The PDK used here is IHP SG13G2 with a modified .lib file: the timing, capacitance and power values were changed, while the .lef, .gds and wire RC files are unchanged. All results below are for the modified .lib, and differ from what the original PDK gives.

File: config.mk
export PLATFORM = ihp-sg13g2
export DESIGN_NAME = vga_mem_arbiter_flat
export DESIGN_NICKNAME = d
export VERILOG_FILES = /design/src/rtl/vga_pkg.sv /design/src/rtl/vga_mem_arbiter_if.sv /design/src/rtl/vga_disp_pending.sv /design/src/rtl/vga_mem_arbiter.sv /design/src/flat_wrapper.sv
export SDC_FILE = /design/constraint.sdc
export NUM_CORES = 1
export LEC_CHECK = 0
export ABC_AREA = 1
export BUFFER_PORTS_ARGS = -buffer_cell sg13g2_buf_2
export CAP_MARGIN = 20
export CELL_PAD_IN_SITES_DETAIL_PLACEMENT = 1
export CELL_PAD_IN_SITES_GLOBAL_PLACEMENT = 1
export CORE_ASPECT_RATIO = 0.75
export CORE_MARGIN = 25
export CORE_UTILIZATION = 29
export CTS_CLUSTER_SIZE = 4
export DETAILED_ROUTE_END_ITERATION = 16
export LIB_FILES = /design/modified/sg13g2_stdcell_typ_1p20V_25C.lib
export PLACE_DENSITY_LB_ADDON = 0.2
export SETUP_SLACK_MARGIN = 0.4
export SLEW_MARGIN = 20
export SYNTH_ARGS = -nofsm -noshare
export SYNTH_HDL_FRONTEND = slang
export SYNTH_SLANG_ARGS = --single-unit
File: constraint.sdc
create_clock -name clk -period 0.9 [get_ports clk]
set_input_delay 0.135 -clock clk [delete_from_list [all_inputs] [get_ports clk]]
set_output_delay 0.135 -clock clk [all_outputs]
set_load 0.05 [all_outputs]
File: src/rtl/vga_pkg.sv
// Shared constants, arbiter state encoding and address helper for the
// superpixel memory arbiter.
//   SUPERPIX_COLS x SUPERPIX_ROWS superpixels, one DATA_W-bit entry each.
package vga_pkg;

  localparam int unsigned SUPERPIX_COLS = 20;
  localparam int unsigned SUPERPIX_ROWS = 15;
  localparam int unsigned MEM_DEPTH     = SUPERPIX_COLS * SUPERPIX_ROWS;
  localparam int unsigned ADDR_W        = 12;
  localparam int unsigned DATA_W        = 9;

  // ST_ERR is the one-cycle completion slot for an out-of-range CPU op,
  // keeping the FSM out of IDLE while the CPU sees its ack.
  typedef enum logic [2:0] {
    ST_IDLE     = 3'd0,
    ST_RD_ISSUE = 3'd1,
    ST_RD_WAIT  = 3'd2,
    ST_RD_CAP   = 3'd3,
    ST_WR       = 3'd4,
    ST_ERR      = 3'd5
  } arb_state_e;

  function automatic logic addr_in_range(input logic [ADDR_W-1:0] addr,
                                         input int unsigned       depth);
    return 32'(addr) < depth;
  endfunction

endpackage

File: src/rtl/vga_mem_arbiter_if.sv
// Bus bundle between the arbiter and its environment (display fetcher,
// CPU port, single-port memory).
//   slave  : arbiter view (requests and mem_rdata in, responses and memory
//            controls out)
//   master : environment view (the mirror image)
interface vga_mem_arbiter_if;
  import vga_pkg::*;

  // display fetcher
  logic              disp_req;
  logic [ADDR_W-1:0] disp_addr;
  logic              disp_valid;
  logic [DATA_W-1:0] disp_data;
  logic              disp_ovr;
  // CPU load/store
  logic              cpu_req;
  logic              cpu_we;
  logic [ADDR_W-1:0] cpu_addr;
  logic [DATA_W-1:0] cpu_wdata;
  logic              cpu_ack;
  logic [DATA_W-1:0] cpu_rdata;
  logic              cpu_err;
  // memory
  logic [ADDR_W-1:0] mem_addr;
  logic              mem_we;
  logic [DATA_W-1:0] mem_wdata;
  logic [DATA_W-1:0] mem_rdata;

  modport slave (
    input  disp_req, disp_addr, cpu_req, cpu_we, cpu_addr, cpu_wdata, mem_rdata,
    output disp_valid, disp_data, disp_ovr, cpu_ack, cpu_rdata, cpu_err,
           mem_addr, mem_we, mem_wdata
  );

  modport master (
    output disp_req, disp_addr, cpu_req, cpu_we, cpu_addr, cpu_wdata, mem_rdata,
    input  disp_valid, disp_data, disp_ovr, cpu_ack, cpu_rdata, cpu_err,
           mem_addr, mem_we, mem_wdata
  );

endinterface

File: src/rtl/vga_disp_pending.sv
// Holds one deferred display request raised while the arbiter is busy.
// A second request before issue overwrites the address (newest wins) and
// sets the sticky overrun flag, which only reset clears.
//   clk, reset   : clock, synchronous active-high reset
//   load_i       : capture addr_i as the pending request
//   clear_i      : pending request has been granted
//   addr_i       : display address to capture
//   pend_v_o     : a request is pending
//   pend_addr_o  : pending address
//   disp_ovr_o   : sticky overrun flag
module vga_disp_pending
  import vga_pkg::*;
(
  input  logic              clk,
  input  logic              reset,
  input  logic              load_i,
  input  logic              clear_i,
  input  logic [ADDR_W-1:0] addr_i,
  output logic              pend_v_o,
  output logic [ADDR_W-1:0] pend_addr_o,
  output logic              disp_ovr_o
);

  logic              pend_v_q;
  logic [ADDR_W-1:0] pend_addr_q;
  logic              ovr_q;

  // Load wins over clear; the two never coincide in practice because the
  // arbiter only clears in IDLE and only loads outside IDLE.
  always_ff @(posedge clk) begin
    if (reset) begin
      pend_v_q    <= 1'b0;
      pend_addr_q <= '0;
      ovr_q       <= 1'b0;
    end else if (load_i) begin
      pend_v_q    <= 1'b1;
      pend_addr_q <= addr_i;
      if (pend_v_q) ovr_q <= 1'b1;
    end else if (clear_i) begin
      pend_v_q    <= 1'b0;
    end
  end

  assign pend_v_o    = pend_v_q;
  assign pend_addr_o = pend_addr_q;
  assign disp_ovr_o  = ovr_q;

endmodule

File: src/rtl/vga_mem_arbiter.sv
// Arbitrates the single-port superpixel memory between the display fetcher
// (absolute priority) and the CPU load/store port. One memory op in flight,
// all memory controls and responses registered.
//   clk, reset : clock, synchronous active-high reset
//   bus        : vga_mem_arbiter_if.slave (display, CPU and memory signals)
// Parameters: MEM_DEPTH (valid addresses 0..MEM_DEPTH-1), RD_LAT (memory
// read latency in cycles, >= 1).
module vga_mem_arbiter
  import vga_pkg::*;
#(
  parameter int unsigned MEM_DEPTH = vga_pkg::MEM_DEPTH,
  parameter int unsigned RD_LAT    = 1
) (
  input  logic               clk,
  input  logic               reset,
  vga_mem_arbiter_if.slave   bus
);

  localparam int unsigned CNT_W = (RD_LAT > 1) ? $clog2(RD_LAT) : 1;
  localparam logic [CNT_W-1:0] WAIT_INIT = (RD_LAT > 1) ? CNT_W'(RD_LAT - 2) : '0;

  arb_state_e        state_q;
  logic [CNT_W-1:0]  cnt_q;
  logic              owner_disp_q;  // read in flight belongs to the display
  logic              oor_q;         // read in flight is out of range: return 0

  logic              disp_valid_q;
  logic [DATA_W-1:0] disp_data_q;
  logic              cpu_ack_q;
  logic [DATA_W-1:0] cpu_rdata_q;
  logic              cpu_err_q;
  logic [ADDR_W-1:0] mem_addr_q;
  logic              mem_we_q;
  logic [DATA_W-1:0] mem_wdata_q;

  logic              pend_v;
  logic [ADDR_W-1:0] pend_addr;
  logic              disp_ovr;
  logic              in_idle;
  logic              pend_load;
  logic              pend_clear;
  logic              disp_sel;
  logic [ADDR_W-1:0] disp_sel_addr;
  logic [DATA_W-1:0] cap_data;

  assign in_idle       = (state_q == ST_IDLE);
  // A direct disp_req is only granted in IDLE; anywhere else it is deferred.
  assign pend_load     = bus.disp_req && !in_idle;
  assign pend_clear    = in_idle && !bus.disp_req && pend_v;
  assign disp_sel      = bus.disp_req || pend_v;
  assign disp_sel_addr = bus.disp_req ? bus.disp_addr : pend_addr;
  assign cap_data      = oor_q ? '0 : bus.mem_rdata;

  vga_disp_pending u_pending (
    .clk         (clk),
    .reset       (reset),
    .load_i      (pend_load),
    .clear_i     (pend_clear),
    .addr_i      (bus.disp_addr),
    .pend_v_o    (pend_v),
    .pend_addr_o (pend_addr),
    .disp_ovr_o  (disp_ovr)
  );

  // Arbiter FSM with registered memory controls and responses.
  always_ff @(posedge clk) begin
    if (reset) begin
      state_q      <= ST_IDLE;
      cnt_q        <= '0;
      owner_disp_q <= 1'b0;
      oor_q        <= 1'b0;
      disp_valid_q <= 1'b0;
      disp_data_q  <= '0;
      cpu_ack_q    <= 1'b0;
      cpu_rdata_q  <= '0;
      cpu_err_q    <= 1'b0;
      mem_addr_q   <= '0;
      mem_we_q     <= 1'b0;
      mem_wdata_q  <= '0;
    end else begin
      disp_valid_q <= 1'b0;
      cpu_ack_q    <= 1'b0;
      mem_we_q     <= 1'b0;

      unique case (state_q)
        ST_IDLE: begin
          if (disp_sel) begin
            // Out-of-range display reads leave mem_addr untouched and
            // walk the normal read timeline returning zero.
            owner_disp_q <= 1'b1;
            state_q      <= ST_RD_ISSUE;
            if (addr_in_range(disp_sel_addr, MEM_DEPTH)) begin
              mem_addr_q <= disp_sel_addr;
              oor_q      <= 1'b0;
            end else begin
              oor_q      <= 1'b1;
            end
          end else if (bus.cpu_req) begin
            owner_disp_q <= 1'b0;
            if (!addr_in_range(bus.cpu_addr, MEM_DEPTH)) begin
              cpu_ack_q   <= 1'b1;
              cpu_err_q   <= 1'b1;
              cpu_rdata_q <= '0;
              state_q     <= ST_ERR;
            end else if (bus.cpu_we) begin
              mem_addr_q  <= bus.cpu_addr;
              mem_wdata_q <= bus.cpu_wdata;
              mem_we_q    <= 1'b1;
              cpu_ack_q   <= 1'b1;
              cpu_err_q   <= 1'b0;
              state_q     <= ST_WR;
            end else begin
              mem_addr_q  <= bus.cpu_addr;
              oor_q       <= 1'b0;
              state_q     <= ST_RD_ISSUE;
            end
          end
        end

        ST_RD_ISSUE: begin
          if (RD_LAT == 1) begin
            state_q <= ST_RD_CAP;
          end else begin
            cnt_q   <= WAIT_INIT;
            state_q <= ST_RD_WAIT;
          end
        end

        // RD_LAT-1 extra cycles before mem_rdata is valid.
        ST_RD_WAIT: begin
          if (cnt_q == '0) state_q <= ST_RD_CAP;
          else             cnt_q   <= cnt_q - CNT_W'(1);
        end

        ST_RD_CAP: begin
          if (owner_disp_q) begin
            disp_valid_q <= 1'b1;
            disp_data_q  <= cap_data;
          end else begin
            cpu_ack_q    <= 1'b1;
            cpu_rdata_q  <= cap_data;
            cpu_err_q    <= 1'b0;
          end
          state_q <= ST_IDLE;
        end

        ST_WR:   state_q <= ST_IDLE;
        ST_ERR:  state_q <= ST_IDLE;
        default: state_q <= ST_IDLE;
      endcase
    end
  end

  assign bus.disp_valid = disp_valid_q;
  assign bus.disp_data  = disp_data_q;
  assign bus.disp_ovr   = disp_ovr;
  assign bus.cpu_ack    = cpu_ack_q;
  assign bus.cpu_rdata  = cpu_rdata_q;
  assign bus.cpu_err    = cpu_err_q;
  assign bus.mem_addr   = mem_addr_q;
  assign bus.mem_we     = mem_we_q;
  assign bus.mem_wdata  = mem_wdata_q;

endmodule

File: src/flat_wrapper.sv
// flat-port wrapper written by rule: the top's interface ports become plain ports
module vga_mem_arbiter_flat import vga_pkg::*;
#(
  parameter int unsigned MEM_DEPTH = vga_pkg::MEM_DEPTH,
  parameter int unsigned RD_LAT    = 1
)
  (clk, reset, bus_disp_req, bus_disp_addr, bus_cpu_req, bus_cpu_we, bus_cpu_addr, bus_cpu_wdata, bus_mem_rdata, bus_disp_valid, bus_disp_data, bus_disp_ovr, bus_cpu_ack, bus_cpu_rdata, bus_cpu_err, bus_mem_addr, bus_mem_we, bus_mem_wdata);
  vga_mem_arbiter_if bus_i ();
  input  logic clk;
  input  logic reset;
  input wire logic [$bits(bus_i.disp_req)-1:0] bus_disp_req;
  input wire logic [$bits(bus_i.disp_addr)-1:0] bus_disp_addr;
  input wire logic [$bits(bus_i.cpu_req)-1:0] bus_cpu_req;
  input wire logic [$bits(bus_i.cpu_we)-1:0] bus_cpu_we;
  input wire logic [$bits(bus_i.cpu_addr)-1:0] bus_cpu_addr;
  input wire logic [$bits(bus_i.cpu_wdata)-1:0] bus_cpu_wdata;
  input wire logic [$bits(bus_i.mem_rdata)-1:0] bus_mem_rdata;
  output wire logic [$bits(bus_i.disp_valid)-1:0] bus_disp_valid;
  output wire logic [$bits(bus_i.disp_data)-1:0] bus_disp_data;
  output wire logic [$bits(bus_i.disp_ovr)-1:0] bus_disp_ovr;
  output wire logic [$bits(bus_i.cpu_ack)-1:0] bus_cpu_ack;
  output wire logic [$bits(bus_i.cpu_rdata)-1:0] bus_cpu_rdata;
  output wire logic [$bits(bus_i.cpu_err)-1:0] bus_cpu_err;
  output wire logic [$bits(bus_i.mem_addr)-1:0] bus_mem_addr;
  output wire logic [$bits(bus_i.mem_we)-1:0] bus_mem_we;
  output wire logic [$bits(bus_i.mem_wdata)-1:0] bus_mem_wdata;
  assign bus_i.disp_req = bus_disp_req;
  assign bus_i.disp_addr = bus_disp_addr;
  assign bus_i.cpu_req = bus_cpu_req;
  assign bus_i.cpu_we = bus_cpu_we;
  assign bus_i.cpu_addr = bus_cpu_addr;
  assign bus_i.cpu_wdata = bus_cpu_wdata;
  assign bus_i.mem_rdata = bus_mem_rdata;
  assign bus_disp_valid = bus_i.disp_valid;
  assign bus_disp_data = bus_i.disp_data;
  assign bus_disp_ovr = bus_i.disp_ovr;
  assign bus_cpu_ack = bus_i.cpu_ack;
  assign bus_cpu_rdata = bus_i.cpu_rdata;
  assign bus_cpu_err = bus_i.cpu_err;
  assign bus_mem_addr = bus_i.mem_addr;
  assign bus_mem_we = bus_i.mem_we;
  assign bus_mem_wdata = bus_i.mem_wdata;
  vga_mem_arbiter #(.MEM_DEPTH(MEM_DEPTH), .RD_LAT(RD_LAT)) u_core (.clk(clk), .reset(reset), .bus(bus_i));
endmodule
File: ihp-sg13g2_excerpts/config.mk
# From ihp-sg13g2/config.mk (excerpt)
# A value set with ?= is a default, which the design's own settings replace.
export DONT_USE_CELLS += \
sg13g2_lgcp_1 \
sg13g2_sighold \
sg13g2_slgcp_1 \
sg13g2_dfrbp_2
export IO_PLACER_V ?= Metal2
export IO_PLACER_H ?= Metal3
export CORE_MARGIN ?= 17.5
export PLACE_DENSITY ?= 0.65
export MIN_ROUTING_LAYER    ?= Metal2
export MAX_ROUTING_LAYER    ?= Metal5
File: ihp-sg13g2_excerpts/tech.lef
# From ihp-sg13g2/lef/sg13g2_tech.lef (excerpt)
LAYER Metal2
  TYPE ROUTING ;
  DIRECTION VERTICAL ;
  PITCH 0.48 ;
  WIDTH 0.20 ;
END Metal2
LAYER Metal3
  TYPE ROUTING ;
  DIRECTION HORIZONTAL ;
  PITCH 0.42 ;
  WIDTH 0.20 ;
END Metal3
LAYER Metal4
  TYPE ROUTING ;
  DIRECTION VERTICAL ;
  PITCH 0.48 ;
  WIDTH 0.20 ;
END Metal4
LAYER Metal5
  TYPE ROUTING ;
  DIRECTION HORIZONTAL ;
  PITCH 0.42 ;
  WIDTH 0.20 ;
END Metal5
# From ihp-sg13g2/lef/sg13g2_stdcell.lef (excerpt)
SITE CoreSite
  CLASS CORE ;
  SIZE 0.48 BY 3.78 ;
END CoreSite
File: ihp-sg13g2_excerpts/setRC.tcl
# From ihp-sg13g2/setRC.tcl (excerpt)
# kohm/um and pF/um, for estimates until the routed wires are extracted.
set_layer_rc -layer Metal2 -resistance 2.53519E-03 -capacitance 1.69121E-04
set_layer_rc -layer Metal3 -resistance 1.54329E-03 -capacitance 1.82832E-04
set_layer_rc -layer Metal4 -resistance 6.31424E-04 -capacitance 1.66454E-04
set_layer_rc -layer Metal5 -resistance 6.84051E-04 -capacitance 8.57431E-05
set_wire_rc -signal -resistance 2.07259E-03 -capacitance 1.73072E-04
set_wire_rc -clock -resistance 2.48603E-03 -capacitance 1.44812E-04
File: ihp-sg13g2_excerpts/modified/cells.lib
/* modified .lib: these are not the original PDK's values */
/* An excerpt, not the whole library; the values are the modified ones that the flow read. It holds,
   for a selection of cell families, the type with the most total area after synthesis of the first
   run. Some cells of the worst setup path after synthesis of the first run are included. Some of
   that path's arcs have their delay table, with only the index points near the path's slews and
   loads. The other tables are samples, cut to their first index points. Other cells, attributes and
   tables are omitted. */
/* /design/modified/sg13g2_stdcell_typ_1p20V_25C.lib (modified) */
library (sg13g2_stdcell_typ_1p20V_25C) {
  delay_model : table_lookup;
  capacitive_load_unit (1,pf);
  leakage_power_unit : "1pW";
  time_unit : "1ns";
  voltage_unit : "1V";
  input_threshold_pct_fall : 50;
  input_threshold_pct_rise : 50;
  nom_voltage : 1.2;
  output_threshold_pct_fall : 50;
  output_threshold_pct_rise : 50;
  slew_lower_threshold_pct_fall : 20;
  slew_lower_threshold_pct_rise : 20;
  slew_upper_threshold_pct_fall : 80;
  slew_upper_threshold_pct_rise : 80;
  power_lut_template (POWER_7x7ds1) {
    variable_1 : input_transition_time;
    variable_2 : total_output_net_capacitance;
  }
  lu_table_template (TIMING_DELAY_7x7ds1) {
    variable_1 : input_net_transition;
    variable_2 : total_output_net_capacitance;
  }
  power_lut_template (passive_POWER_7x1ds1) {
    variable_1 : input_transition_time;
  }
  cell (sg13g2_a21oi_1) {
    area : 9.072;
    cell_leakage_power : 217.506;
    pin (Y) {
      direction : "output";
      function : "!((A1*A2)+B1)";
      timing () {
        related_pin : "A1";
        timing_sense : negative_unate;
        timing_type : combinational;
        cell_rise (TIMING_DELAY_7x7ds1) {
          index_1 ("0.0186, 0.0966");
          index_2 ("0.001, 0.0234");
          values ( \
            "0.0436265, 0.166194", \
            "0.0675625, 0.196381" \
          );
        }
      }
      internal_power () {
        related_pin : "B1";
        rise_power (POWER_7x7ds1) {
          index_1 ("0.0186, 0.0966, 0.174");
          index_2 ("0.001, 0.0234");
          values ( \
            "0.0019843, 0.00238021", \
            "0.00193171, 0.00216001", \
            "0.00206797, 0.00209228" \
          );
        }
      }
    }
    pin (A1) {
      direction : "input";
      capacitance : 0.00256183;
    }
    pin (A2) {
      direction : "input";
      capacitance : 0.00259207;
    }
    pin (B1) {
      direction : "input";
      capacitance : 0.00244655;
    }
  }
  cell (sg13g2_and2_1) {
    area : 9.072;
    cell_leakage_power : 243.57;
    pin (X) {
      direction : "output";
      function : "(A*B)";
      timing () {
        related_pin : "B";
        timing_sense : positive_unate;
        timing_type : combinational;
        cell_fall (TIMING_DELAY_7x7ds1) {
          index_1 ("0.0186, 0.0966");
          index_2 ("0.001, 0.0234, 0.039");
          values ( \
            "0.0473125, 0.090833, 0.117824", \
            "0.0749717, 0.119363, 0.146465" \
          );
        }
      }
    }
    pin (A) {
      direction : "input";
      capacitance : 0.00190692;
    }
    pin (B) {
      direction : "input";
      capacitance : 0.00190209;
    }
  }
  cell (sg13g2_buf_1) {
    area : 7.2576;
    cell_leakage_power : 119.142;
    pin (X) {
      direction : "output";
      function : "A";
    }
    pin (A) {
      direction : "input";
      capacitance : 0.00178808;
    }
  }
  cell (sg13g2_buf_2) {
    area : 9.072;
    pin (X) {
      direction : "output";
      function : "A";
      timing () {
        related_pin : "A";
        timing_sense : positive_unate;
        timing_type : combinational;
        cell_fall (TIMING_DELAY_7x7ds1) {
          index_1 ("0.0186, 0.0966, 0.174");
          index_2 ("0.001, 0.0468, 0.078");
          values ( \
            "0.0384601, 0.0772178, 0.0993548", \
            "0.0613171, 0.100894, 0.123084", \
            "0.0763447, 0.117121, 0.139408" \
          );
        }
      }
    }
    pin (A) {
      direction : "input";
      capacitance : 0.00206922;
    }
  }
  cell (sg13g2_dfrbpq_1) {
    area : 48.9888;
    cell_leakage_power : 592.199;
    pin (Q) {
      direction : "output";
      function : "IQ";
      timing () {
        related_pin : "CLK";
        timing_sense : non_unate;
        timing_type : rising_edge;
        cell_rise (TIMING_DELAY_7x7ds1) {
          index_1 ("0.0186, 0.0966, 0.174");
          index_2 ("0.001, 0.0234, 0.039");
          values ( \
            "0.142244, 0.201616, 0.241034", \
            "0.176434, 0.236329, 0.275852", \
            "0.199792, 0.259578, 0.299091" \
          );
        }
      }
    }
    pin (CLK) {
      direction : "input";
      capacitance : 0.00238192;
      internal_power () {
        rise_power (passive_POWER_7x1ds1) {
          index_1 ("0.0186, 0.0966, 0.174");
          values ( \
            "0.0101631, 0.00980766, 0.00983195" \
          );
        }
      }
    }
    pin (D) {
      direction : "input";
      capacitance : 0.00122087;
    }
    pin (RESET_B) {
      direction : "input";
      capacitance : 0.00437453;
    }
    ff (IQ,IQN) {
      clear : "RESET_B'";
      clocked_on : "CLK";
      next_state : "D";
    }
  }
  cell (sg13g2_inv_1) {
    area : 5.4432;
    cell_leakage_power : 73.0837;
    pin (Y) {
      direction : "output";
      function : "!(A)";
      timing () {
        related_pin : "A";
        timing_sense : negative_unate;
        timing_type : combinational;
        cell_rise (TIMING_DELAY_7x7ds1) {
          index_1 ("0.0186, 0.0966");
          index_2 ("0.001, 0.0234, 0.039");
          values ( \
            "0.0201534, 0.083199, 0.125574", \
            "0.0390367, 0.124831, 0.168895" \
          );
        }
      }
    }
    pin (A) {
      direction : "input";
      capacitance : 0.00243733;
    }
  }
  cell (sg13g2_mux2_1) {
    area : 18.144;
    cell_leakage_power : 352.265;
    pin (X) {
      direction : "output";
      function : "(!S*A0)+(S*A1)";
      timing () {
        related_pin : "A0";
        timing_sense : positive_unate;
        timing_type : combinational;
        cell_rise (TIMING_DELAY_7x7ds1) {
          index_1 ("0.0186, 0.0966");
          index_2 ("0.001, 0.0234, 0.039");
          values ( \
            "0.0785401, 0.148746, 0.192875", \
            "0.113845, 0.184382, 0.228606" \
          );
        }
      }
    }
    pin (A0) {
      direction : "input";
      capacitance : 0.00286397;
    }
    pin (A1) {
      direction : "input";
      capacitance : 0.00297115;
    }
    pin (S) {
      direction : "input";
      capacitance : 0.00520182;
    }
  }
  cell (sg13g2_nand2_1) {
    area : 7.2576;
    cell_leakage_power : 77.1833;
    pin (Y) {
      direction : "output";
      function : "!(A*B)";
      timing () {
        related_pin : "A";
        timing_sense : negative_unate;
        timing_type : combinational;
        cell_rise (TIMING_DELAY_7x7ds1) {
          index_1 ("0.0186, 0.0966, 0.174");
          index_2 ("0.001, 0.0234");
          values ( \
            "0.0258985, 0.0990207", \
            "0.0498244, 0.147645", \
            "0.0617644, 0.186171" \
          );
        }
      }
    }
    pin (A) {
      direction : "input";
      capacitance : 0.00259734;
    }
    pin (B) {
      direction : "input";
      capacitance : 0.00268031;
    }
  }
  cell (sg13g2_nor2_1) {
    area : 7.2576;
    cell_leakage_power : 96.1913;
    pin (Y) {
      direction : "output";
      function : "!(A+B)";
      internal_power () {
        related_pin : "B";
        rise_power (POWER_7x7ds1) {
          index_1 ("0.0186, 0.0966");
          index_2 ("0.001, 0.0234");
          values ( \
            "0.00287702, 0.00341514", \
            "0.00276958, 0.0030889" \
          );
        }
      }
    }
    pin (A) {
      direction : "input";
      capacitance : 0.00228051;
    }
    pin (B) {
      direction : "input";
      capacitance : 0.00218929;
    }
  }
  cell (sg13g2_nor3_1) {
    area : 9.072;
    pin (Y) {
      direction : "output";
      function : "!(A+B+C)";
      timing () {
        related_pin : "A";
        timing_sense : negative_unate;
        timing_type : combinational;
        cell_rise (TIMING_DELAY_7x7ds1) {
          index_1 ("0.0186, 0.0966");
          index_2 ("0.001, 0.0234");
          values ( \
            "0.0729283, 0.261822", \
            "0.097223, 0.287835" \
          );
        }
      }
    }
    pin (A) {
      direction : "input";
      capacitance : 0.00225823;
    }
    pin (B) {
      direction : "input";
      capacitance : 0.00226669;
    }
    pin (C) {
      direction : "input";
      capacitance : 0.00217407;
    }
  }
  cell (sg13g2_o21ai_1) {
    area : 9.072;
    cell_leakage_power : 221.62;
    pin (Y) {
      direction : "output";
      function : "!((A1+A2)*B1)";
      timing () {
        related_pin : "A2";
        timing_sense : negative_unate;
        timing_type : combinational;
        cell_fall (TIMING_DELAY_7x7ds1) {
          index_1 ("0.0186, 0.0966, 0.174");
          index_2 ("0.001, 0.0234");
          values ( \
            "0.0381427, 0.129663", \
            "0.0606886, 0.163679", \
            "0.0730132, 0.191722" \
          );
        }
      }
    }
    pin (A1) {
      direction : "input";
      capacitance : 0.00300068;
    }
    pin (A2) {
      direction : "input";
      capacitance : 0.00297313;
    }
    pin (B1) {
      direction : "input";
      capacitance : 0.00285657;
    }
  }
  cell (sg13g2_tiehi) {
    area : 7.2576;
    cell_leakage_power : 93.4864;
    pin (L_HI) {
      direction : "output";
      function : "1";
    }
  }
}
# results with the modified .lib
# == Cells and area after synthesis of the first run, for the excerpt's cell types ==
# synth_cells_by_type
lib_cell,count,area_um2
dfrbpq_1,62,3037.3
nor2_1,58,420.9
a21oi_1,39,353.8
nor3_1,35,317.5
nand2_1,22,159.7
inv_1,29,157.9
o21ai_1,15,136.1
mux2_1,6,108.9
buf_1,11,79.8
buf_2,5,45.4
and2_1,1,9.1
tiehi,1,7.3
other types (14),63,722.1
all cells,347,5555.6

# == Slew, load and delay along the worst setup path after synthesis of the first run ==
# OpenSTA, ideal clock, no wires.
# synth_path_start
path_type,in2reg
input_arrival_ns,0.1350
# synth_arcs
lib_cell,arc,edges,input_slew_ns,fanout,output_load_pF,arc_delay_ns
buf_8,A->X,fall->fall,0.0000,7,0.0180,0.0379
buf_4,A->X,fall->fall,0.0137,10,0.0241,0.0479
buf_4,A->X,fall->fall,0.0208,10,0.0241,0.0501
and2_1,B->X,fall->fall,0.0210,1,0.0023,0.0506
nor3_1,A->Y,fall->rise,0.0148,1,0.0031,0.0898
o21ai_1,A2->Y,rise->fall,0.0769,2,0.0064,0.0789
buf_2,A->X,fall->fall,0.0616,10,0.0244,0.0711
nor4_1,C->Y,fall->rise,0.0318,1,0.0043,0.1341
nor3_2,B->Y,rise->fall,0.1289,1,0.0012,0.0567
# synth_path_end
t_arrival_ns,0.7522
t_required_ns,0.7885
path_slack_ns,0.0363

# results with the modified .lib
==> flow_summary.json, run 1 <==
{
  "via_count_of_the_first_global_routing_pass": 3670,
  "multiInputGateArea_sq_um": 2730,
  "dpl_cell_area_sq_um": 7300,
  "cts_made_buffers": 17,
  "i_o_buffers": 90,
  "layout.area.seq_sq_um": 3110,
  "routed_wirelength_mm": 17.3,
  "powerDensity_nw_per_um2": 857,
  "metal3_usage_pct": 9.96,
  "worstPathMaxFanout": 5,
  "final_net_count": 742,
  "tritoncts": "done",
  "final_setup_fails": 34,
  "hpwlAfterDp_mm": 11.9,
  "timing.hold.worst.class": "in2reg",
  "detail-route-antenna-nets": 0,
  "netlist-cell-type-count": 26,
  "finish.instance_area_sq_um": 10600,
  "layout.cells.most_common": "buf_1",
  "avgRoutedWirePerCell_microns": 24.9,
  "cts.clk_slew.worst_paths_ns": 0.01,
  "maxSlewHeadroom_pct": 93.9,
  "fanout_violations": 1,
  "max_cap_violations": 0,
  "critPathMaxStageDelay_ns": 0.18,
  "via_per_inst": 4.82,
  "post_route_cells_drive_above_1_share_pct": 48.8,
  "final-instance-count-excl-fill": 695,
  "antenna_found_initial": 0,
  "worst_ep_arrival_time_ns": 1.10,
  "setup.worst_path.class": "reg2reg",
  "period_needed_ns": 1.06,
  "synth.cell_area_sq_um": 5560,
  "setup_ws_ns": -0.159,
  "rsz0062_at_grt": "true",
  "drcViolationCount": 0,
  "worstMarginPinSlew_ns": 0.153,
  "die_area_sq_um": 35600,
  "dp.cells": 563,
  "layout_worst_path_cycle_share_pct": 118,
  "synth.yosys.seq_area_share_pct": 54.7,
  "clockRootBuffer": "buf_8",
  "yosys_warnings": 1,
  "core_area_sq_um": 18700,
  "timing.critical_path.required_ns": 0.94,
  "status": "complete, but fails checks",
  "number_of_cells_produced_by_synthesis": 347,
  "global_route.usage.total_pct": 6.35,
  "synth_seq_cells": 62,
  "synthesis.area_per_instance_sq_um": 16.0,
  "initial_utilization_pct": 29.8,
  "floorplan.die.height_microns": 170,
  "grt_start_max_net_pins": 17,
  "timing_max_transition_violations_final": 0,
  "finalClockSkew_ns": 0.0110,
  "clock_path_buffers": 2,
  "antenna-diode-count": 0,
  "critical_path.startpoint_type": "flop",
  "gpl.final_weighted_congestion": 0.513,
  "layout.filler_cells": 1238,
  "static-leakage-power_nw": 788,
  "overflow_left_after_global_routing": 0,
  "grt_pass1_wl_mm": 25.2,
  "clkSinkCount": 62,
  "failed_checks": "fanout limit, setup timing",
  "global_route.peak_usage_layer": "Metal2",
  "timing.critical_path.cells": "nor2_2 > nand2_1 > nand2b_1 > nor2_2 > buf_2 > buf_2 > buf_8 > buf_8 > o21ai_1 > a21oi_1",
  "count_of_pins_on_the_block_boundary": 91,
  "area_growth_syn_to_fin_pct": 90.0,
  "clk_latency_ns": 0.16,
  "core.rowCount": 31,
  "grt_use_metal2_pct": 16.1,
  "route.vias.total": 3352,
  "drtIter0Drc": 100,
  "htree_num_levels": 4,
  "tapCellCount": 0,
  "finalHoldViolations": 0,
  "final_cell_mix": "buf_1, buf_2, tiehi",
  "grt.metal4_usage_pct": 0.0622,
  "critPathCaptureType": "flop",
  "utilization_pct": 56.5,
  "critical_path.slowest_cell": "nand2b_1",
  "drt_pass1_iterations": 4,
  "fmaxAchievable_mhz": 944,
  "die_width_microns": 210,
  "worst_ir_drop_vdd_uv": 46500
}
-- kinds of logic after synthesis --
group                  synth area share, %
buffers and inverters                 6.86
other                                0.131
AND/OR/NAND/NOR                       26.9
AO/OA/AOI/OAI                         9.47
flip-flops                            54.7
multiplexers                          1.96
-- final timing paths --
kind                                          from                          endpoint  slack (ns)  cells after the start
hold reg to reg   u_core.u_pending.pend_addr_o[10]  u_core.u_pending.pend_addr_o[10]        0.27                      2
setup / recovery         u_core.u_pending.pend_v_o           u_core.bus.mem_wdata[0]       -0.16                     10
hold / removal                    bus_cpu_wdata[2]           u_core.bus.mem_wdata[2]        0.12                      3
setup reg to reg         u_core.u_pending.pend_v_o           u_core.bus.mem_wdata[0]       -0.16                     10
-- worst max-delay path, delay by kind of cell, from the launching register on --
kind            cells  cell delay, ns
flops               1            0.15
simple gates        4            0.48
compound gates      2            0.11
buf+inv             4            0.20
-- cell type report --
class / count / area share [%]
clock buffers: 17 / 7.10
clock inverters: 2 / 0.103
inverters: 32 / 1.94
multi-input cells: 232 / 25.9
flip-flops and latches: 62 / 29.5
tie cells: 62 / 4.26
repair buffers: 288 / 31.2
-- metrics by stage --
stage	setup slack [ns]	setup TNS (ns)	hold WS [ns]	power [mW]
2_1_floorplan	0.0422	0	0.224	4.32
3_3_place_gp	-0.0939	-1.27	0.245	4.69
3_5_place_dp	-0.189	-2.43	0.240	4.71
4_1_cts	-0.0380	-0.263	0.0997	8.92
5_1_grt	-0.253	-7.16	0.105	9.39
6_report	-0.159	-2.78	0.117	9.04
-- timing repair --
| item | CTS | global route |
|---|---|---|
| endpoints found under the setup margin | 106 | 106 |
| setup buffers | 69 | 44 |
| resized for setup | 250 | 54 |
| pin swaps | 35 | 23 |
| hold buffers | 0 | 0 |
-- where the power goes --
| part | internal (mW) | switching (mW) | total (mW) |
|---|---|---|---|
| combinational | 0.863 | 0.735 | 1.60 |
| clock | 2.80 | 0.884 | 3.68 |
| sequential | 3.69 | 0.0737 | 3.76 |
| total | 7.35 | 1.69 | 9.04 |
-- cell usage after synthesis --
cell type,number,area share [%]
a21oi_1,39,6.4
a21oi_2,1,0.26
a22oi_1,2,0.39
and2_1,1,0.16
buf_1,11,1.4
buf_2,5,0.82
buf_4,2,0.52
buf_8,2,0.85
dfrbpq_1,62,55
inv_1,29,2.8
inv_2,3,0.39
mux2_1,6,2.0
nand2_1,22,2.9
nand2_2,3,0.59
nand2b_1,3,0.49
nand3_1,8,1.3
nand3b_1,1,0.23
nor2_1,58,7.6
nor2_2,5,0.98
nor2b_1,13,2.1
nor2b_2,2,0.46
nor3_1,35,5.7
nor3_2,9,2.6
nor4_1,9,1.8
o21ai_1,15,2.4
tiehi,1,0.13
-- per-layer routing --
layer,wire (microns),up-vias,part of all wire (%)
Metal3,7270,36,42
Metal1,-,1831,-
Metal5,0,-,0
Metal4,230,0,1.3
Metal2,9790,1485,57
-- state kept, by name (all words and copies together), names as in the netlist --
| signal | count |
|---|---|
| u_core.bus.mem_addr | 12 |
| u_core.u_pending.pend_addr_o | 12 |
| u_core.bus.cpu_rdata | 9 |
| u_core.bus.disp_data | 9 |
| u_core.bus.mem_wdata | 9 |
| u_core.state_q | 3 |
| u_core.bus.cpu_ack | 1 |
| u_core.bus.cpu_err | 1 |
| u_core.bus.disp_valid | 1 |
| u_core.bus.mem_we | 1 |
| u_core.oor_q | 1 |
| u_core.owner_disp_q | 1 |
| u_core.u_pending.disp_ovr_o | 1 |
| u_core.u_pending.pend_v_o | 1 |
(Power assumes the default switching activity.)
==> run 2, diff against run 1 <==
--- a/config.mk
+++ b/config.mk
@@ -5,7 +5,6 @@
 export SDC_FILE = /design/constraint.sdc
 export NUM_CORES = 1
 export LEC_CHECK = 0
-export ABC_AREA = 1
 export BUFFER_PORTS_ARGS = -buffer_cell sg13g2_buf_2
 export CAP_MARGIN = 20
 export CELL_PAD_IN_SITES_DETAIL_PLACEMENT = 1
# results with the modified .lib
==> run 2 against run 1 <==
  * The flow still finishes with violations (fanout limit, setup timing)
  * Setup slack improved by 0.019 ns
  * Global-route usage decreased by 0.38 points
  * First-iteration DRC count increased by 19%
  * Critical path depth increased by 1
  * Critical path type unchanged
  * Fmax increased by 1.9%
  * Count of clock-buffer cells in the layout increased by 13
  * Hold slack improved by 0.015 ns
==> flow_summary.json, run 2 <==
{
  "die_width_microns": 209,
  "final_cell_mix": "buf_1, buf_2, tiehi",
  "post_synth_most_frequent_cells": "dfrbpq_1, nand2_1, a21oi_1, and2_1, mux2_1",
  "count_of_pins_on_the_block_boundary": 91,
  "critical_path.slowest_cell": "dfrbpq_2",
  "synthesis.area_per_instance_sq_um": 17.5,
  "worstMarginPinSlew_ns": 0.154,
  "area_growth_syn_to_fin_pct": 82.0,
  "critPathMaxStageDelay_ns": 0.16,
  "cts.clk_slew.worst_paths_ns": 0.01,
  "antenna_found_initial": 0,
  "finish.instance_area_sq_um": 10100,
  "setup_ws_ns": -0.139,
  "crit_path_start": "u_core.state_q[2]",
  "static-leakage-power_nw": 832,
  "cts_made_buffers": 17,
  "layout.filler_cells": 1273,
  "status": "complete, but fails checks",
  "metal2Wirelength_mm": 9.36,
  "via_per_inst": 4.70,
  "setup.worst_path.class": "reg2reg",
  "worst_ep_arrival_time_ns": 1.07,
  "synthDominantCellAreaShare_pct": 54.9,
  "hold_path_startpoint": "bus_disp_addr[5]",
  "timing_max_transition_violations_final": 0,
  "timing.hold.worst.class": "in2reg",
  "grt_start_max_net_pins": 17,
  "layout_worst_path_cycle_share_pct": 115,
  "finalHoldViolations": 0,
  "drtIter0Drc": 119,
  "fanout_violations": 1,
  "drcViolationCount": 0,
  "initial_utilization_pct": 29.7,
  "hpwlAfterDp_mm": 11.7,
  "r2r-start": "u_core.state_q[2]",
  "highest_routed_layer": "Metal4",
  "failed_checks": "fanout limit, setup timing",
  "timing.critical_path.required_ns": 0.93,
  "overflow_left_after_global_routing": 0,
  "route.vias.total": 3070,
  "final_setup_fails": 47,
  "layout.cells.most_common": "buf_1",
  "finalClockSkew_ns": 0.00250,
  "antenna-diode-count": 0,
  "yosys.cell_count.top_type": "dfrbpq_1",
  "maxSlewHeadroom_pct": 93.9,
  "period_needed_ns": 1.04,
  "tritoncts": "done",
  "cts.hold.buffers_added": 0,
  "critPathBufInv": 7,
  "dpl_cell_area_sq_um": 7440,
  "timing.hold.ws_ns": 0.131,
  "clockRootBuffer": "buf_8",
  "power.sequential.fraction_pct": 41.5,
  "synth.cell_area_sq_um": 5530,
  "floorplan.die.height_microns": 170,
  "yosys_warnings": 1,
  "post_route_cells_drive_above_1_share_pct": 40.3,
  "final_net_count": 687,
  "critical_path.startpoint_type": "flop",
  "routed_wirelength_mm": 16.1,
  "global_route.usage.total_pct": 5.98,
  "p_sw_mw": 1.59,
  "metal3WireLength_mm": 6.66,
  "critPathCaptureType": "flop",
  "die_area_sq_um": 35500,
  "critical-path-top-delay-family": "compound AO/OA/AOI/OAI gates",
  "fmaxAchievable_mhz": 962,
  "combinationalPowerShare_pct": 15.0,
  "gpl.final_weighted_congestion": 0.496,
  "powerDensity_nw_per_um2": 888,
  "crit_top_cell": "buf_1",
  "detail-route-antenna-nets": 0,
  "core_area_sq_um": 18600,
  "tapCellCount": 0,
  "via_count_of_the_first_global_routing_pass": 3410,
  "synth_ff_type": "dfrbpq_1",
  "largest_area_contributor_in_the_netlist": "dfrbpq_1",
  "synth.yosys.seq_area_share_pct": 54.9,
  "timing.critical_path.cells": "nor3_2 > o21ai_1 > buf_1 > buf_1 > buf_2 > buf_1 > buf_2 > buf_1 > buf_2 > a21o_1 > a221oi_1",
  "internal-power_mw": 7.35,
  "clkSinkCount": 62,
  "p_clk_share_pct": 43.5,
  "i_o_buffers": 90,
  "netlist-cell-type-count": 29,
  "rsz0062_at_grt": "true",
  "synth_seq_cells": 62,
  "worst_ir_drop_vdd_uv": 10300,
  "avgRoutedWirePerCell_microns": 24.7,
  "clk_latency_ns": 0.16,
  "routed-wl-metal4_microns": 117,
  "drt_pass1_iterations": 4,
  "htree_num_levels": 4,
  "worstPathMaxFanout": 3,
  "core.rowCount": 31,
  "netSwitchingFraction_pct": 17.8,
  "clock_path_buffers": 2,
  "netlist_top_cells_area": "dfrbpq_1, mux2_1, nand2_1",
  "max_cap_violations": 0,
  "grt_pass1_wl_mm": 23.7,
  "number_of_cells_produced_by_synthesis": 317
}
==> run 2: changes by cell type after synthesis, sizes merged, moves of 12 or more <==
cell,previous run,this run
a21o,0,12
and2,1,27
inv,32,8
mux2,6,26
nand2,25,48
nor2,63,20
nor3,44,6
o21ai,15,3
==> run 2: cells by family (layout without fill, tap and decap cells) <==
family / Yosys count / after routing / share of synthesized area (%)
muxes: 26 / 26 / 8.53
and+or+nand+nor: 148 / 148 / 23.0
other: 1 / 62 / 0.131
buffers and inverters: 23 / 298 / 2.92
AOI/OAI and AO/OA: 56 / 56 / 10.3
xor gates and xnor gates: 1 / 1 / 0.262
DFF: 62 / 62 / 54.9
==> run 2: final timing paths <==
path / end / slack (ns) / cells past startpoint
max: u_core.oor_q / -0.14 / 11
min reg2reg: u_core.bus.mem_addr[11] / 0.25 / 1
min: u_core.u_pending.pend_addr_o[5] / 0.13 / 3
max reg2reg: u_core.oor_q / -0.14 / 11
==> run 2: area by class of cell <==
| class | count | area [sq um] | share of cell area (%) |
|---|---|---|---|
| inverter | 8 | 56.2 | 0.559 |
| timing repair buffer | 258 | 2990 | 29.7 |
| multi-input combinational | 231 | 2600 | 25.8 |
| tie | 62 | 450 | 4.47 |
| sequential | 62 | 3120 | 31.0 |
| clock inverter | 2 | 10.9 | 0.108 |
| clock buffer | 30 | 844 | 8.38 |
==> run 2: timing repair <==
action / 4_1_cts / 5_1_grt
setup buffers: 52 / 26
pin swaps: 31 / 18
gates resized for setup: 183 / 42
setup endpoints to repair: 106 / 106
cloned: 0 / 0
==> run 2: routing by layer <==
metal / track usage (%) / vias to the layer above
Metal1: - / 1719
Metal2: 15.3 / 1322
Metal3: 9.29 / 29
Metal4: 0 / 0
Metal5: 0 / -
==> run 2: metrics by stage <==
step	power (mW)	setup slack, ns	cells	TNS, ns	utilization (%)
after detailed placement	4.58	-0.111	543	-2.61	39.9
after global routing	9.26	-0.191	653	-6.26	54.1
final	8.94	-0.139	653	-3.04	54.1
after global placement	4.56	-0.106	543	-2.36	39.9
after floorplan	4.21	-0.0989	378	-1.33	-
after CTS	8.82	-0.0681	627	-0.973	51.9
==> run 2: power by group through the flow <==
| stage | registers (mW) | logic [mW] | clock network, mW |
|---|---|---|---|
| detailed placement | 3.70 | 0.879 | 0 |
| floorplan | 3.78 | 0.427 | 0 |
| finish | 3.71 | 1.34 | 3.89 |
| global placement | 3.70 | 0.860 | 0 |
| global route | 3.72 | 1.46 | 4.08 |
| CTS | 3.71 | 1.14 | 3.97 |
==> run 2: tightest hold or removal path, stage by stage <==
cell and delay (ns):
buf_2 0.04, nand2_2 0.03, a21oi_2 0.05
==> run 3, diff against run 2 <==
==> constraint.sdc (replaced) <==
create_clock -name clk -period 0.9 [get_ports clk]
set_input_delay 0.135 -clock clk [delete_from_list [all_inputs] [get_ports clk]]
set_output_delay 0.135 -clock clk [all_outputs]
set_load 0.01 [all_outputs]
# results with the modified .lib
==> run 3 against run 2 <==
  * The flow still finishes with violations (fanout limit, setup timing)
  * Sequential power about the same
  * Clock power about the same
  * Sequential cell count unchanged
  * Non-clock buffer count down 5
  * Register-to-register slack better by 0.02 ns
  * Cell area down 4.9%
==> flow_summary.json, run 3 (synthesis gave the netlist of run 2 again) <==
{
  "status": "complete, but fails checks",
  "failed_checks": "fanout limit, setup timing",
  "clkSinkCount": 62,
  "max_cap_violations": 0,
  "avgRoutedWirePerCell_microns": 24.0,
  "htree_num_levels": 4,
  "rsz0062_at_grt": "true",
  "setup_ws_ns": -0.122,
  "layout_worst_path_cycle_share_pct": 114,
  "clock_path_buffers": 2,
  "timing.critical_path.required_ns": 0.92,
  "i_o_buffers": 90,
  "static-leakage-power_nw": 866,
  "timing.hold.ws_ns": 0.118,
  "via_per_inst": 4.79,
  "detail-route-antenna-nets": 0,
  "fmaxAchievable_mhz": 979,
  "clk_latency_ns": 0.16,
  "critical-path-top-delay-family": "buffers and inverters",
  "grt_start_max_net_pins": 17,
  "drtIter0Drc": 122,
  "timing.critical_path.cells": "nor3_2 > buf_1 > o21ai_1 > buf_1 > buf_1 > buf_2 > buf_1 > buf_1 > buf_2 > a21o_1 > a221oi_1",
  "period_needed_ns": 1.02,
  "finalHoldViolations": 0,
  "worst_ep_arrival_time_ns": 1.04,
  "post_route_cells_drive_above_1_share_pct": 36.3,
  "route.vias.total": 3102,
  "global_route.usage.total_pct": 5.81,
  "count_of_pins_on_the_block_boundary": 91,
  "overflow_left_after_global_routing": 0,
  "final_cell_mix": "buf_1, buf_2, tiehi",
  "routed_wirelength_mm": 15.5,
  "die_area_sq_um": 35500,
  "floorplan.die.height_microns": 170,
  "utilization_pct": 51.4,
  "global_route.peak_usage_layer": "Metal2",
  "crit_top_cell": "buf_1",
  "critPathBufInv": 7,
  "worst_ir_drop_vdd_uv": 21700,
  "initial_utilization_pct": 29.7,
  "power_consumption_mw": 8.75,
  "critical_path.startpoint_type": "flop",
  "clockRootBuffer": "buf_8",
  "area_growth_syn_to_fin_pct": 73.0,
  "grt_pass1_wl_mm": 23.3,
  "fanout_violations": 1,
  "finalClockSkew_ns": 0.00535,
  "cts.clk_slew.worst_paths_ns": 0.01,
  "maxSlewHeadroom_pct": 93.1,
  "worstPathMaxFanout": 3,
  "worstMarginPinSlew_ns": 0.174,
  "core_area_sq_um": 18600,
  "critical_path.slowest_cell": "dfrbpq_2",
  "tapCellCount": 0,
  "tritoncts": "done",
  "antenna-diode-count": 0,
  "setup.worst_path.class": "reg2reg",
  "hpwlAfterDp_mm": 11.5,
  "timing_max_transition_violations_final": 0,
  "antenna_found_initial": 0,
  "gpl.final_weighted_congestion": 0.495,
  "final_net_count": 682,
  "critPathCaptureType": "flop",
  "die_width_microns": 209,
  "drt_pass1_iterations": 4,
  "grt_use_metal2_pct": 14.8,
  "metal3_usage_pct": 9.08,
  "layout.cells.most_common": "buf_1",
  "cts.hold.buffers_added": 0,
  "final_setup_fails": 32,
  "via_count_of_the_first_global_routing_pass": 3407,
  "timing.hold.worst.class": "in2reg",
  "grt.metal4_usage_pct": 0,
  "drcViolationCount": 0,
  "cts_made_buffers": 17,
  "powerDensity_nw_per_um2": 914,
  "core.rowCount": 31,
  "critPathMaxStageDelay_ns": 0.16
}
-- run 3: cell types whose count changed in the layout (fill, tap and decap cells not counted), sizes merged --
cell	previous run	this run
buf	288	283
-- run 3: final cells by class --
type                    instances  area [sq um]
clock inverters                 2          10.9
repair buffers                253          2530
clock buffers                  30           844
tie cells                      62           450
multi-input cells             231          2620
flip-flops and latches         62          3060
fillers                      1285          9050
inverters                       8          56.2
-- run 3: path summary, 6_finish.rpt --
kind	end	startpoint	cells after the start	slack, ns
setup / recovery	u_core.oor_q	u_core.state_q[2]	11	-0.12
hold / removal	u_core.state_q[1]	reset	2	0.12
setup reg to reg	u_core.oor_q	u_core.state_q[2]	11	-0.12
hold reg to reg	u_core.bus.mem_addr[10]	u_core.bus.mem_addr[10]	1	0.24
-- run 3: what timing repair did --
item,CTS,global route
pin swaps,16,26
gates resized for setup,62,66
setup buffers,58,19
endpoints found under the setup margin,106,106
-- run 3: metal layers --
metal / up-vias / share of wire, % / wire length (microns)
Metal3: 12 / 42 / 6570
Metal5: - / 0 / 0
Metal1: 1720 / - / -
Metal2: 1370 / 57 / 8900
Metal4: 0 / 0.45 / 70
-- run 3: through the flow --
step                      cells  cell area (sq um)  worst slack (ns)  TNS, ns
after CTS                   629               9020           -0.0772    -1.34
after global routing        648               9570            -0.169    -4.57
final                       648               9570            -0.122    -2.15
after detailed placement    539               7410            -0.127    -2.51
after global placement      539               7410            -0.139    -2.39
after floorplan             378               6100           -0.0989    -1.28
-- run 3: worst reg2reg max path, delay by kind of cell (launching register included) --
kind            cells  stage delay (ns)
buf+inv             7             0.31
compound gates      3             0.29
flops               1             0.16
simple gates        1             0.13
-- run 3: power breakdown --
group	internal (mW)	switching [mW]
Sequential	3.63	0.0570
Combinational	0.667	0.510
Clock	2.97	0.914
Total	7.27	1.48
